[config.mk]
export PLATFORM = asap7
export DESIGN_NAME = program_loader
export DESIGN_NICKNAME = d
export VERILOG_FILES = /design/src/rtl/program_loader.sv
export SDC_FILE = /design/constraint.sdc
export NUM_CORES = 1
export LEC_CHECK = 0
export ABC_AREA = 1
export BUFFER_PORTS_ARGS = -buffer_cell BUFx2_ASAP7_75t_R
export CAP_MARGIN = 10
export CORE_MARGIN = 1.2
export CORE_UTILIZATION = 53
export CORNER = TC
export DETAILED_ROUTE_END_ITERATION = 8
export GPL_ROUTABILITY_DRIVEN = 0
export GPL_TIMING_DRIVEN = 0
export PLACE_DENSITY = 0.83
export SYNTH_ARGS = -nofsm -noshare
export SYNTH_HDL_FRONTEND = slang
export SYNTH_SLANG_ARGS = --single-unit
[constraint.sdc]
# times in ps, capacitances in fF
create_clock -name clk -period 600 [get_ports clk]
set_input_delay 150 -clock clk [delete_from_list [all_inputs] [get_ports clk]]
set_output_delay 150 -clock clk [all_outputs]
set_load 2 [all_outputs]
[src/rtl/program_loader.sv]
// program_loader: streams a source into instruction/data RAMs, then releases the core from reset
module program_loader (
  input  logic        clk,
  input  logic        rst,
  input  logic        start,
  input  logic [11:0] im_words,
  input  logic [11:0] dm_words,
  input  logic        s_valid,
  input  logic [31:0] s_data,
  output logic        s_ready,
  output logic        im_cen,
  output logic        im_wen,
  output logic        im_oen,
  output logic [10:0] im_addr,
  output logic [31:0] im_datain,
  output logic        dm_cen,
  output logic        dm_wen,
  output logic        dm_oen,
  output logic [10:0] dm_addr,
  output logic [31:0] dm_datain,
  output logic        loading,
  output logic        core_rst_n,
  output logic        busy,
  output logic        done
);
  typedef enum logic [2:0] {IDLE, LOAD_IM, LOAD_DM, RELEASE, RUN} state_t;
  state_t state;
  logic [11:0] im_eff, dm_eff, im_cnt, dm_cnt, cnt;
  logic last, im_wr, dm_wr;
  assign im_eff = im_words > 12'd2048 ? 12'd2048 : im_words;
  assign dm_eff = dm_words > 12'd2048 ? 12'd2048 : dm_words;
  assign last = cnt == (state == LOAD_IM ? im_cnt : dm_cnt) - 12'd1;
  always_ff @(posedge clk) begin
    if (rst) begin
      state <= IDLE;
      cnt <= '0;
      im_cnt <= '0;
      dm_cnt <= '0;
      done <= 1'b0;
    end else begin
      done <= state == RELEASE;
      case (state)
        IDLE, RUN: if (start) begin
          im_cnt <= im_eff;
          dm_cnt <= dm_eff;
          cnt <= '0;
          state <= im_eff != 0 ? LOAD_IM : dm_eff != 0 ? LOAD_DM : RELEASE;
        end
        LOAD_IM: if (s_valid) begin
          cnt <= last ? 12'd0 : cnt + 12'd1;
          if (last) state <= dm_cnt != 0 ? LOAD_DM : RELEASE;
        end
        LOAD_DM: if (s_valid) begin
          cnt <= last ? 12'd0 : cnt + 12'd1;
          if (last) state <= RELEASE;
        end
        RELEASE: state <= RUN;
        default: state <= IDLE;
      endcase
    end
  end
  // a reset cycle never writes, even when the old state was a load state
  assign im_wr = state == LOAD_IM && s_valid && !rst;
  assign dm_wr = state == LOAD_DM && s_valid && !rst;
  assign s_ready = state == LOAD_IM || state == LOAD_DM;
  assign busy = s_ready || state == RELEASE;
  assign core_rst_n = state == RUN;
  assign loading = state != RUN;
  assign im_cen = !im_wr;
  assign im_wen = !im_wr;
  assign im_oen = 1'b1;
  assign im_addr = im_wr ? cnt[10:0] : 11'd0;
  assign im_datain = im_wr ? s_data : 32'd0;
  assign dm_cen = !dm_wr;
  assign dm_wen = !dm_wr;
  assign dm_oen = 1'b1;
  assign dm_addr = dm_wr ? cnt[10:0] : 11'd0;
  assign dm_datain = dm_wr ? s_data : 32'd0;
endmodule

**Word-level counts from Yosys, hierarchy flattened**

Index checks and enable logic that the tools add are counted.

- Flip-flop bits (word level): 40
- Input port bits: 60
- Output and inout port bits: 97
- Word-level logic and storage cells: 60

- $add $sub $neg: 2
- Order comparisons: 2
- Equality and inequality tests: 12
- Muxes and demuxes: 20
- Reduce and logical (&&, ||, !) cells: 19

Operator list:

| kind | number |
|---|---|
| 12-bit two-way mux | 6 |
| 32-bit two-way mux | 2 |
| 12-bit nonzero test | 3 |
| 12-bit greater-than comparator, second input constant | 2 |
| 12-bit case mux with 2 select lines | 1 |
| 11-bit two-way mux | 2 |
| 3-bit two-way mux | 5 |
| 12-bit by 1-bit adder with 12-bit output, second input constant | 1 |
| 12-bit == test | 1 |
| 3-bit case mux with 4 select lines | 1 |
| 12-bit by 1-bit subtractor with 12-bit output, second input constant | 1 |
| 2-bit != test, second input constant | 5 |
| 3-bit by 2-bit == test with 1-bit output, second input constant | 2 |
| 5-bit AND reduction | 1 |
| 1-bit logical AND | 4 |
| 2-bit OR reduction | 2 |
| 3-bit by 1-bit == test with 1-bit output, second input constant | 1 |
| 3-bit == test, second input constant | 1 |
| 1-bit logical NOT | 3 |
| 3-bit logical NOT | 1 |
| 3-bit != test, second input constant | 1 |
| 3-bit AND reduction | 1 |
| 1-bit logical OR | 2 |
| 1-bit two-way mux | 2 |
| 4 further kinds | 4 |

**Depth between registers and ports, before layout**

Gate-level depths: netlist of the first run.

- Depth after elaboration: 7
- Gate-level depth with buffers: 18
- Depth with buffers taken out: 16

**Least setup slack after synthesis of the first run**

OpenSTA, ideal clock, no wires.

- Path kind: register to output
- Start: reg state[1]
- End: out dm_wen
- Data arrival time: 318.0 ps
- Data required time: 450.0 ps
- Path slack: 132.0 ps
- Cell stages (with the launch flop): 9
- Buffers on the path: 4
- Path through: DFFHQNx1 INVx2 BUFx3 AND3x1 INVx1 OR3x1 BUFx2 BUFx2 BUFx2

- Longest elaborated chain between the ends: 4

RTL lines:

| what | RTL line | source |
|---|---|---|
| start, declared | 27 | `state_t state;` |
| start signal, assigned | 47 | `state <= im_eff != 0 ? LOAD_IM : dm_eff != 0 ? LOAD_DM : RELEASE;` |
| start signal, assigned | 51 | `if (last) state <= dm_cnt != 0 ? LOAD_DM : RELEASE;` |
| 3-bit by 2-bit == test with 1-bit output | 64 | `assign dm_wr = state == LOAD_DM && s_valid && !rst;` |
| 1-bit logical AND (2 in a row) | 64 |  |
| 1-bit logical NOT | n/a |  |
| end, declared | 17 | `output logic dm_wen,` |

Every way passes these cells.

**Worst setup path after layout of the first run**

- Start: reg state[1]
- End: out dm_wen

- Longest elaborated chain between the ends: 4

RTL lines:

| what | RTL line | source |
|---|---|---|
| 3-bit by 2-bit == test with 1-bit output | 64 |  |
| 1-bit logical AND (2 in a row) | 64 |  |
| 1-bit logical NOT | 75 | `assign dm_wen = !dm_wr;` |

Every way passes these cells.

==> flow_metrics.env, run 1 <==
export IMPL_setup_viol=0
export IMPL_m2Wirelength_um=519
export IMPL_critPathCaptureType="output pin"
export IMPL_tightest_slew_ps=73.70
export IMPL_ff_latch_count_synth=40
export IMPL_synth_warning_count=1
export IMPL_cap_violations=0
export IMPL_cts_path_max_buffers=2
export IMPL_synth_seq_area_share=0.1880
export IMPL_ctsResizeCount=0
export IMPL_fp_dieArea_um2=174.7
export IMPL_global_route_wire_length_before_repair_um=2325
export IMPL_num_vias=5155
export IMPL_ant_nets=0
export IMPL_count_of_boundary_i_o_pins=157
export IMPL_fmaxAchievable_mhz=1745
export IMPL_r2r_end="cnt[3]$_SDFFE_PP0P_"
export IMPL_timing_final_max_slew_violations=0
export IMPL_gr_total_overflow=0
export IMPL_dpl_hpwl_um=1254
export IMPL_post_route_cells_drive_above_1_share=0.3405
export IMPL_drtIter0Drc=44
export IMPL_crit_path_max_fanout=11
export IMPL_holdPathEnd="dm_cnt[11]$_SDFFE_PP0P_"
export IMPL_fin_hold_ws_ps=64.39
export IMPL_dr_wl_m3_um=698
export IMPL_die_h_um=13.22
export IMPL_r2r_start="state[0]$_SDFFE_PP0P_"
export IMPL_routed_wire_length_per_instance_um=1.719
export IMPL_clock_transition_time_at_the_flip_flop_clock_pins_of_the_worst_setup_and_hold_paths_ps=28
export IMPL_cellPowerDensity_mw_per_mm2=9038
export IMPL_vias_per_cell=6.233
export IMPL_cts_tree="built"
export IMPL_final_min_clock_period_ps=573.0
export IMPL_ctsRootBufferMaster="BUFx4_ASAP7_75t_R"
export IMPL_status="finished clean"
export IMPL_floorplan_initialDensity=0.5483
export IMPL_clock_latency_at_the_later_pin_of_the_worst_skew_pair_ps=59
export IMPL_slew_headroom=0.7697
export IMPL_cts_hold_repair_buffers=0
export IMPL_fin_crit_sh=0.9550
export IMPL_drc_errors=0
export IMPL_n_antenna_cell=0
export IMPL_clock_sinks=40
export IMPL_hold_violations=0
export IMPL_placeableCoreArea_um2=113.2
export IMPL_placement_rows=39
export IMPL_synth_distinct_cells=34
export IMPL_hold_path_cell_count=1
export IMPL_cellLeakagePower_nw=68.63
export IMPL_nets=808
export IMPL_gr_usage_all_layers=0.09825
export IMPL_timing_worst_setup_path_type="flop to output pin"
export IMPL_die_width_um=13.22
export IMPL_buffer_ports_inserted=153
export IMPL_tritoncts_num_buffers=5
export IMPL_grt_max_degree=15
export IMPL_worst_clock_skew_ps=4.507
export IMPL_fin_setup_tns_ps=0
export IMPL_rsz0062_at_grt="no"
export IMPL_via_count_of_the_first_global_routing_pass=4930
export IMPL_drtPass1Iterations=4
export IMPL_m4WireLength_um=152
export IMPL_synth_avg_cell_area_um2=0.1057
export IMPL_startpoint_type="flop"
export IMPL_worst_ep_required_time_ps=450
export IMPL_worst_ep_arrival_time_ps=423
export IMPL_worst_r2r_path_depth=14
export IMPL_r2r_setup_slack_ps=115
export IMPL_flow_area_growth_from_synthesis_pct=24.09
export IMPL_routed_wirelength_um=1422
export IMPL_worst_hold_path_type="flop to flop"
export IMPL_post_cts_repair_setup_buffers=0
export IMPL_startpoint_of_the_most_critical_hold_path="dm_cnt[11]$_SDFFE_PP0P_"
export IMPL_synthesis_area_um2=62.04
export IMPL_post_synth_inst_count=587
export IMPL_h_tree_level_count=2
export IMPL_vdd_ir_drop_worst_uv=3059
==> kinds of logic after synthesis <==
group,after synthesis,synth area share
AO/OA/AOI/OAI,130,0.2331
other,1,0.0007051
flip-flops,40,0.1880
XOR/XNOR,16,0.04160
buffers and inverters,140,0.1217
AND/OR/NAND/NOR,260,0.4148
==> state kept, by name (all words and copies together), names as in the netlist <==
register / count
cnt: 12
dm_cnt: 12
im_cnt: 12
state: 3
done: 1
==> area by class of cell <==
class	count	area [um^2]
Buffer	34	2.829
Clock buffer	7	1.152
Clock inverter	1	0.3208
Fill cell	592	36.17
Inverter	106	4.724
Multi-Input combinational cell	406	42.78
Sequential cell	40	11.66
Tap cell	78	2.274
Tie cell	2	0.08748
Timing Repair Buffer	153	11.15
==> routing by layer <==
layer,global-route usage,part of all wire,vias up
M1,-,-,2148
M2,0.2046,0.36,2658
M3,0.2114,0.49,281
M4,0.03719,0.11,68
M5,0.02143,0.036,0
M6,0,0,0
M7,0,0,-
==> where the power goes <==
part / switching [mW] / leakage (nW) / internal [mW]
clock: 0.0300 / 1.76 / 0.0398
combinational: 0.327 / 58.0 / 0.182
sequential: 0.0131 / 8.92 / 0.104
==> synthesized netlist by cell type <==
cell / instances / area, um^2
NOR2x1_ASAP7_75t_R: 125 / 10.94
INVx1_ASAP7_75t_R: 103 / 4.505
NAND2x1_ASAP7_75t_R: 64 / 5.599
OAI21x1_ASAP7_75t_R: 47 / 5.482
DFFHQNx1_ASAP7_75t_R: 40 / 11.66
AOI21x1_ASAP7_75t_R: 35 / 4.082
BUFx2_ASAP7_75t_R: 30 / 2.187
AO21x1_ASAP7_75t_R: 24 / 2.100
NAND3x1_ASAP7_75t_R: 20 / 3.208
AND3x1_ASAP7_75t_R: 16 / 1.400
XOR2x2_ASAP7_75t_R: 14 / 2.245
OA211x2_ASAP7_75t_R: 12 / 1.400
AND2x2_ASAP7_75t_R: 8 / 0.6998
NAND2x2_ASAP7_75t_R: 8 / 1.166
OA21x2_ASAP7_75t_R: 8 / 0.8165
AND5x1_ASAP7_75t_R: 5 / 0.5832
NOR3x1_ASAP7_75t_R: 4 / 0.6415
AND4x1_ASAP7_75t_R: 3 / 0.3062
NOR2x2_ASAP7_75t_R: 3 / 0.4374
AO22x1_ASAP7_75t_R: 2 / 0.2624
BUFx6f_ASAP7_75t_R: 2 / 0.2916
OR3x1_ASAP7_75t_R: 2 / 0.1750
AOI211x1_ASAP7_75t_R: 1 / 0.1750
BUFx12f_ASAP7_75t_R: 1 / 0.2624
BUFx3_ASAP7_75t_R: 1 / 0.08748
INVx2_ASAP7_75t_R: 1 / 0.05832
INVx3_ASAP7_75t_R: 1 / 0.07290
INVx4_ASAP7_75t_R: 1 / 0.08748
NAND3x2_ASAP7_75t_R: 1 / 0.2916
NOR3x2_ASAP7_75t_R: 1 / 0.2916
OA22x2_ASAP7_75t_R: 1 / 0.1458
TIEHIx1_ASAP7_75t_R: 1 / 0.04374
XNOR2x2_ASAP7_75t_R: 1 / 0.1604
XOR2x1_ASAP7_75t_R: 1 / 0.1750
==> stage by stage <==
| step | worst slack (ps) | instance area (um^2) | util | std cells | power (mW) |
|---|---|---|---|---|---|
| 6_report | 27.00 | 76.98 | 0.6803 | 827 | 0.6958 |
| 5_1_grt | 12.44 | 76.98 | 0.6803 | 827 | 0.7237 |
| 4_1_cts | 28.30 | 76.98 | 0.6803 | 827 | 0.6971 |
| 3_5_place_dp | 95.01 | 75.51 | 0.6673 | 819 | 0.6292 |
| 3_3_place_gp | 98.63 | 75.51 | 0.6673 | 819 | 0.6211 |
| 2_1_floorplan | 132.0 | 62.08 | - | 588 | 0.5674 |
==> placed cells by master (no fill, tap or decap), types with 14 or more instances in the layout <==
master	count
NAND2x1_ASAP7_75t_R	64
AND3x1_ASAP7_75t_R	16
OAI21x1_ASAP7_75t_R	47
AO21x1_ASAP7_75t_R	24
INVx1_ASAP7_75t_R	103
NOR2x1_ASAP7_75t_R	125
NAND3x1_ASAP7_75t_R	20
DFFHQNx1_ASAP7_75t_R	40
XOR2x2_ASAP7_75t_R	14
AOI21x1_ASAP7_75t_R	35
BUFx2_ASAP7_75t_R	183
==> worst max path at each step <==
stage                           from     end  slack [ps]  depth (start not counted)
3_3_place_gp   state[2]$_SDFFE_PP0P_  im_wen          99                          9
4_1_cts        state[1]$_SDFFE_PP0P_  dm_wen          28                          9
5_1_grt        state[1]$_SDFFE_PP0P_  dm_wen          12                          9
2_1_floorplan  state[1]$_SDFFE_PP0P_  dm_wen         132                          8
3_5_place_dp   state[1]$_SDFFE_PP0P_  dm_wen          95                          9
6_report       state[1]$_SDFFE_PP0P_  dm_wen          27                          9
==> worst max-delay path: stages (launching register included) <==
cell	delay, ps
DFFHQNx1_ASAP7_75t_R	69
INVx2_ASAP7_75t_R	37
BUFx3_ASAP7_75t_R	42
AND3x1_ASAP7_75t_R	42
INVx1_ASAP7_75t_R	12
OR3x1_ASAP7_75t_R	27
BUFx2_ASAP7_75t_R	32
BUFx2_ASAP7_75t_R	46
BUFx2_ASAP7_75t_R	30
BUFx2_ASAP7_75t_R	21
No activity file was read; power rests on OpenSTA's default activity.
==> inputs of run 2 (changes only) <==
ABC_AREA = not set   (was 1)
CORE_UTILIZATION = 52   (was 53)
PLACE_DENSITY = not set   (was 0.83)
PLACE_DENSITY_LB_ADDON = 0.2   (was not set)
SKIP_CTS_REPAIR_TIMING = 1   (was not set)
==> flow_metrics.env, run 2 <==
export IMPL_status="finished clean"
export IMPL_holdPathEnd="im_cnt[10]$_SDFFE_PP0P_"
export IMPL_worst_ep_arrival_time_ps=386
export IMPL_layout_cells_most_common="BUFx2_ASAP7_75t_R"
export IMPL_clock_sinks=40
export IMPL_synth_avg_cell_area_um2=0.1126
export IMPL_dr_wl_m3_um=736
export IMPL_synthesis_area_um2=53.93
export IMPL_worst_clock_skew_ps=4.647
export IMPL_synth_distinct_cells=41
export IMPL_slew_headroom=0.7927
export IMPL_cts_path_max_buffers=2
export IMPL_n_antenna_cell=0
export IMPL_final_instance_count_excl_fill=714
export IMPL_post_dp_cell_area_um2=67.29
export IMPL_num_vias=5099
export IMPL_layout_filler_cells=611
export IMPL_crit_path_cell_trace="BUFx2, INVx1, BUFx2, AND3x1, BUFx2, INVx1, BUFx2, BUFx2"
export IMPL_m4WireLength_um=139
export IMPL_critical_path_n_buffers_inverters=7
export IMPL_cellLeakagePower_nw=71.28
export IMPL_crit_path_max_fanout=10
export IMPL_m2Wirelength_um=517
export IMPL_fin_hold_ws_ps=75.81
export IMPL_place_worst_setup_slack_ps=64.27
export IMPL_stdcell_area_um2=67.80
export IMPL_floorplan_initialDensity=0.5346
export IMPL_final_util=0.6721
export IMPL_routed_wire_length_per_instance_um=2.060
export IMPL_vdd_ir_drop_worst_uv=1275
export IMPL_cts_tree="built"
export IMPL_critPathTopFamily="buffers and inverters"
export IMPL_worst_hold_path_type="flop to flop"
export IMPL_drtPass1Iterations=6
export IMPL_startpoint_of_the_most_critical_hold_path="im_cnt[10]$_SDFFE_PP0P_"
export IMPL_nets=700
export IMPL_startpoint_type="primary input"
export IMPL_synth_top_cells_by_count="AND2x2_ASAP7_75t_R, NOR2x1_ASAP7_75t_R, AND3x1_ASAP7_75t_R"
export IMPL_fin_setup_tns_ps=0
export IMPL_hold_path_cell_count=2
export IMPL_final_seq_area_um2=11.66
export IMPL_final_min_clock_period_ps=536.3
export IMPL_ctsRootBufferMaster="BUFx2_ASAP7_75t_R"
export IMPL_biggest_registers_after_layout="cnt x12, dm_cnt x12, im_cnt x12"
export IMPL_r2r_start="state[1]$_SDFFE_PP0P_"
export IMPL_synth_ff_type="DFFHQNx1_ASAP7_75t_R"
export IMPL_worst_ep_required_time_ps=450
export IMPL_hold_violations=0
export IMPL_gr_total_overflow=0
export IMPL_clock_latency_at_the_later_pin_of_the_worst_skew_pair_ps=57
export IMPL_synthArstFlopShare=0
export IMPL_dp_cells=707
export IMPL_synth_warning_count=1
export IMPL_synth_area_top_cells="DFFHQNx1_ASAP7_75t_R, AND2x2_ASAP7_75t_R, NOR2x1_ASAP7_75t_R, AND3x1_ASAP7_75t_R, OA21x2_ASAP7_75t_R"
export IMPL_grt_max_degree=13
export IMPL_die_width_um=12.58
export IMPL_power_total_uw=243.3
export IMPL_tightest_slew_ps=66.34
export IMPL_via_count_of_the_first_global_routing_pass=4672
export IMPL_cell_occurring_most_often_along_the_worst_timing_path="BUFx2_ASAP7_75t_R"
export IMPL_placeableCoreArea_um2=100.9
export IMPL_fin_crit_sh=0.8938
export IMPL_h_tree_level_count=2
export IMPL_drc_errors=0
export IMPL_r2r_end="cnt[10]$_SDFFE_PP0P_"
export IMPL_post_synth_inst_count=479
export IMPL_cap_violations=0
export IMPL_routed_wirelength_um=1471
export IMPL_critical_path_slowest_cell="AND3x1_ASAP7_75t_R"
export IMPL_fmaxAchievable_mhz=1865
export IMPL_setup_viol=0
export IMPL_flow_area_growth_from_synthesis_pct=25.71
export IMPL_cellPowerDensity_mw_per_mm2=3589
export IMPL_gr_usage_all_layers=0.1089
export IMPL_vias_per_cell=7.141
export IMPL_dpl_hpwl_um=1246
export IMPL_timing_final_max_slew_violations=0
export IMPL_r2r_setup_slack_ps=149
export IMPL_layout_common_cells="BUFx2_ASAP7_75t_R, AND2x2_ASAP7_75t_R, NOR2x1_ASAP7_75t_R, AND3x1_ASAP7_75t_R, DFFHQNx1_ASAP7_75t_R"
export IMPL_rsz0062_at_grt="no"
export IMPL_count_of_boundary_i_o_pins=157
export IMPL_cp_slowest_stage_delay_ps=51
export IMPL_synth_most_common_cell="AND2x2_ASAP7_75t_R"
export IMPL_ant_nets=0
export IMPL_synth_area_leader_cell="DFFHQNx1_ASAP7_75t_R"
export IMPL_drtIter0Drc=110
export IMPL_footprint_of_the_multi_input_gates_um2=37.60
export IMPL_worst_r2r_path_depth=11
export IMPL_post_route_cells_drive_above_1_share=0.5797
export IMPL_clock_transition_time_at_the_flip_flop_clock_pins_of_the_worst_setup_and_hold_paths_ps=38
export IMPL_tritoncts_num_buffers=5
export IMPL_synth_seq_area_share=0.2163
export IMPL_fp_dieArea_um2=158.4
export IMPL_buffer_ports_inserted=153
export IMPL_die_h_um=12.58
export IMPL_synth_top_area_frac=0.2163
export IMPL_placement_rows=37
export IMPL_ff_latch_count_synth=40
export IMPL_timing_worst_setup_path_type="primary input to output pin"
export IMPL_postLayoutSetupSlackWorst_ps=63.72
export IMPL_global_route_wire_length_before_repair_um=2318
export IMPL_critPathCaptureType="output pin"
==> run 2: changes by cell type in the layout (fill, tap and decap cells not counted), moves of 19 or more <==
cell | previous run | this run
OA21x2_ASAP7_75t_R | 8 | 27
AND4x1_ASAP7_75t_R | 3 | 26
AOI21x1_ASAP7_75t_R | 35 | 8
NOR2x1_ASAP7_75t_R | 125 | 44
AND2x2_ASAP7_75t_R | 8 | 105
INVx1_ASAP7_75t_R | 103 | 32
OAI21x1_ASAP7_75t_R | 47 | 8
NAND2x1_ASAP7_75t_R | 64 | 15
AND3x1_ASAP7_75t_R | 16 | 41
==> run 2: cells by family after synthesis <==
family | count (synthesis) | share of synthesized area
AND/OR/NAND/NOR | 271 | 0.4723
AO/OA/AOI/OAI | 88 | 0.2041
buffers and inverters | 72 | 0.08570
flip-flops | 40 | 0.2163
XOR/XNOR | 7 | 0.02082
other | 1 | 0.0008110
==> run 2: how the worst max path moves through the flow <==
stage	from	end	slack [ps]	cells past startpoint
2_1_floorplan	rst	im_wen	103	7
3_3_place_gp	rst	im_wen	68	8
3_5_place_dp	rst	im_wen	64	8
4_1_cts	rst	im_wen	64	8
5_1_grt	rst	im_wen	51	8
6_report	rst	im_wen	64	8
==> run 2: area by class of cell <==
| class | instances | share of cell area |
|---|---|---|
| tie cells | 2 | 0.001290 |
| clock inverters | 2 | 0.002151 |
| well taps | 74 | 0.03183 |
| plain buffers | 37 | 0.04387 |
| inverters | 35 | 0.02430 |
| flip-flops and latches | 40 | 0.1720 |
| clock buffers | 5 | 0.005376 |
| repair buffers | 153 | 0.1645 |
| multi-input cells | 366 | 0.5546 |
==> run 2: routing by layer <==
metal	part of all wire	GRT usage	vias up
M1	-	-	1980
M2	0.35	0.2320	2591
M3	0.50	0.2329	414
M4	0.094	0.02677	114
M5	0.053	0.03414	0
M6	0	0	0
M7	0	0	-
==> run 2: worst register-to-register path, stage by stage (launching register included) <==
cell	delay [ps]
DFFHQNx1_ASAP7_75t_R	81
INVx3_ASAP7_75t_R	15
BUFx6f_ASAP7_75t_R	23
OR5x1_ASAP7_75t_R	54
AO22x2_ASAP7_75t_R	35
OR4x1_ASAP7_75t_R	46
AND4x1_ASAP7_75t_R	22
OR4x2_ASAP7_75t_R	54
NAND3x2_ASAP7_75t_R	29
BUFx6f_ASAP7_75t_R	27
AND4x1_ASAP7_75t_R	32
AO221x2_ASAP7_75t_R	22
==> run 2: power by group <==
part	switching [mW]	internal, mW
sequential	0.00352	0.0831
clock	0.0278	0.00993
combinational	0.0622	0.0567
total	0.0936	0.150
==> inputs of run 3 (changes only) <==
RECOVER_POWER = 25   (was not set)
==> flow_metrics.env, run 3 (synthesis gave the netlist of run 2 again) <==
export IMPL_worst_hold_path_type="flop to flop"
export IMPL_rsz0062_at_grt="no"
export IMPL_postLayoutSetupSlackWorst_ps=64.58
export IMPL_drtPass1Iterations=4
export IMPL_status="finished clean"
export IMPL_dp_cells=707
export IMPL_hold_violations=0
export IMPL_setup_viol=0
export IMPL_layout_cells_most_common="BUFx2_ASAP7_75t_R"
export IMPL_n_antenna_cell=0
export IMPL_routed_wirelength_um=1472
export IMPL_worst_clock_skew_ps=4.330
export IMPL_crit_path_max_fanout=10
export IMPL_routed_wire_length_per_instance_um=2.062
export IMPL_die_width_um=12.58
export IMPL_biggest_registers_after_layout="cnt x12, dm_cnt x12, im_cnt x12"
export IMPL_place_worst_setup_slack_ps=64.27
export IMPL_gr_total_overflow=0
export IMPL_timing_final_max_slew_violations=0
export IMPL_fmaxAchievable_mhz=1868
export IMPL_post_dp_cell_area_um2=67.29
export IMPL_drtIter0Drc=92
export IMPL_worst_ep_arrival_time_ps=385
export IMPL_vdd_ir_drop_worst_uv=1268
export IMPL_tightest_slew_ps=66.21
export IMPL_tritoncts_num_buffers=5
export IMPL_ant_nets=0
export IMPL_vias_per_cell=7.097
export IMPL_count_of_boundary_i_o_pins=157
export IMPL_fin_setup_tns_ps=0
export IMPL_final_instance_count_excl_fill=714
export IMPL_timing_worst_setup_path_type="primary input to output pin"
export IMPL_fp_dieArea_um2=158.4
export IMPL_floorplan_initialDensity=0.5346
export IMPL_via_count_of_the_first_global_routing_pass=4672
export IMPL_placement_rows=37
export IMPL_cellLeakagePower_nw=70.98
export IMPL_dr_wl_m3_um=732
export IMPL_final_min_clock_period_ps=535.4
export IMPL_slew_headroom=0.7931
export IMPL_cap_violations=0
export IMPL_layout_common_cells="BUFx2_ASAP7_75t_R, AND2x2_ASAP7_75t_R, NOR2x1_ASAP7_75t_R, AND3x1_ASAP7_75t_R, DFFHQNx1_ASAP7_75t_R"
export IMPL_nets=700
export IMPL_placeableCoreArea_um2=100.9
export IMPL_flow_area_growth_from_synthesis_pct=25.22
export IMPL_power_total_uw=241.6
export IMPL_global_route_wire_length_before_repair_um=2318
export IMPL_layout_filler_cells=615
export IMPL_startpoint_type="primary input"
export IMPL_dpl_hpwl_um=1246
export IMPL_post_route_cells_drive_above_1_share=0.5750
export IMPL_fin_crit_sh=0.8924
export IMPL_clock_latency_at_the_later_pin_of_the_worst_skew_pair_ps=56
export IMPL_grt_max_degree=13
export IMPL_cts_path_max_buffers=2
export IMPL_h_tree_level_count=2
export IMPL_cellPowerDensity_mw_per_mm2=3577
export IMPL_die_h_um=12.58
export IMPL_buffer_ports_inserted=153
export IMPL_critPathCaptureType="output pin"
export IMPL_clock_sinks=40
export IMPL_clock_transition_time_at_the_flip_flop_clock_pins_of_the_worst_setup_and_hold_paths_ps=39
export IMPL_stdcell_area_um2=67.53
export IMPL_num_vias=5067
export IMPL_cts_tree="built"
export IMPL_m4WireLength_um=125
export IMPL_drc_errors=0
export IMPL_m2Wirelength_um=537
export IMPL_ctsRootBufferMaster="BUFx2_ASAP7_75t_R"
export IMPL_worst_ep_required_time_ps=450
export IMPL_gr_usage_all_layers=0.1089
-- run 3: metrics by stage --
stage	hold WS [ps]	util
after floorplan	74.02	-
after global placement	77.34	0.6670
after detailed placement	77.62	0.6670
after CTS	76.02	0.6721
after global routing	78.35	0.6695
final	75.84	0.6695
-- run 3: power by group --
part,internal (mW),switching [mW],total (mW)
combinational,0.0562,0.0610,0.117
clock,0.00995,0.0278,0.0378
sequential,0.0831,0.00352,0.0866
total,0.149,0.0923,0.242
-- run 3: path summary, 6_finish.rpt --
| check | start | to | slack [ps] | cells past startpoint |
|---|---|---|---|---|
| max | rst | im_wen | 65 | 8 |
| min | im_cnt[10]$_SDFFE_PP0P_ | im_cnt[10]$_SDFFE_PP0P_ | 76 | 2 |
| max reg2reg | state[1]$_SDFFE_PP0P_ | cnt[10]$_SDFFE_PP0P_ | 120 | 10 |
| min reg2reg | im_cnt[10]$_SDFFE_PP0P_ | im_cnt[10]$_SDFFE_PP0P_ | 76 | 2 |
-- run 3: routing by layer --
metal | part of all wire | vias up | GRT usage
M1 | - | 1981 | -
M7 | 0 | - | 0
M3 | 0.50 | 387 | 0.2329
M5 | 0.052 | 0 | 0.03414
M6 | 0 | 0 | 0
M2 | 0.36 | 2583 | 0.2320
M4 | 0.085 | 116 | 0.02677
-- run 3: final cells by class --
class	count	area (um^2)	area share
clock buffer	5	0.3645	0.005397
buffer	37	2.974	0.04404
tap	74	2.158	0.03195
inverter	35	1.648	0.02440
sequential	40	11.66	0.1727
multi-input combinational	366	37.34	0.5529
tie	2	0.08748	0.001295
timing repair buffer	153	11.15	0.1652
clock inverter	2	0.1458	0.002159
-- run 3: critical path: stages --
cell,delay [ps]
BUFx2_ASAP7_75t_R,30
INVx1_ASAP7_75t_R,18
BUFx2_ASAP7_75t_R,33
AND3x1_ASAP7_75t_R,51
BUFx2_ASAP7_75t_R,41
INVx1_ASAP7_75t_R,15
BUFx2_ASAP7_75t_R,21
BUFx2_ASAP7_75t_R,21
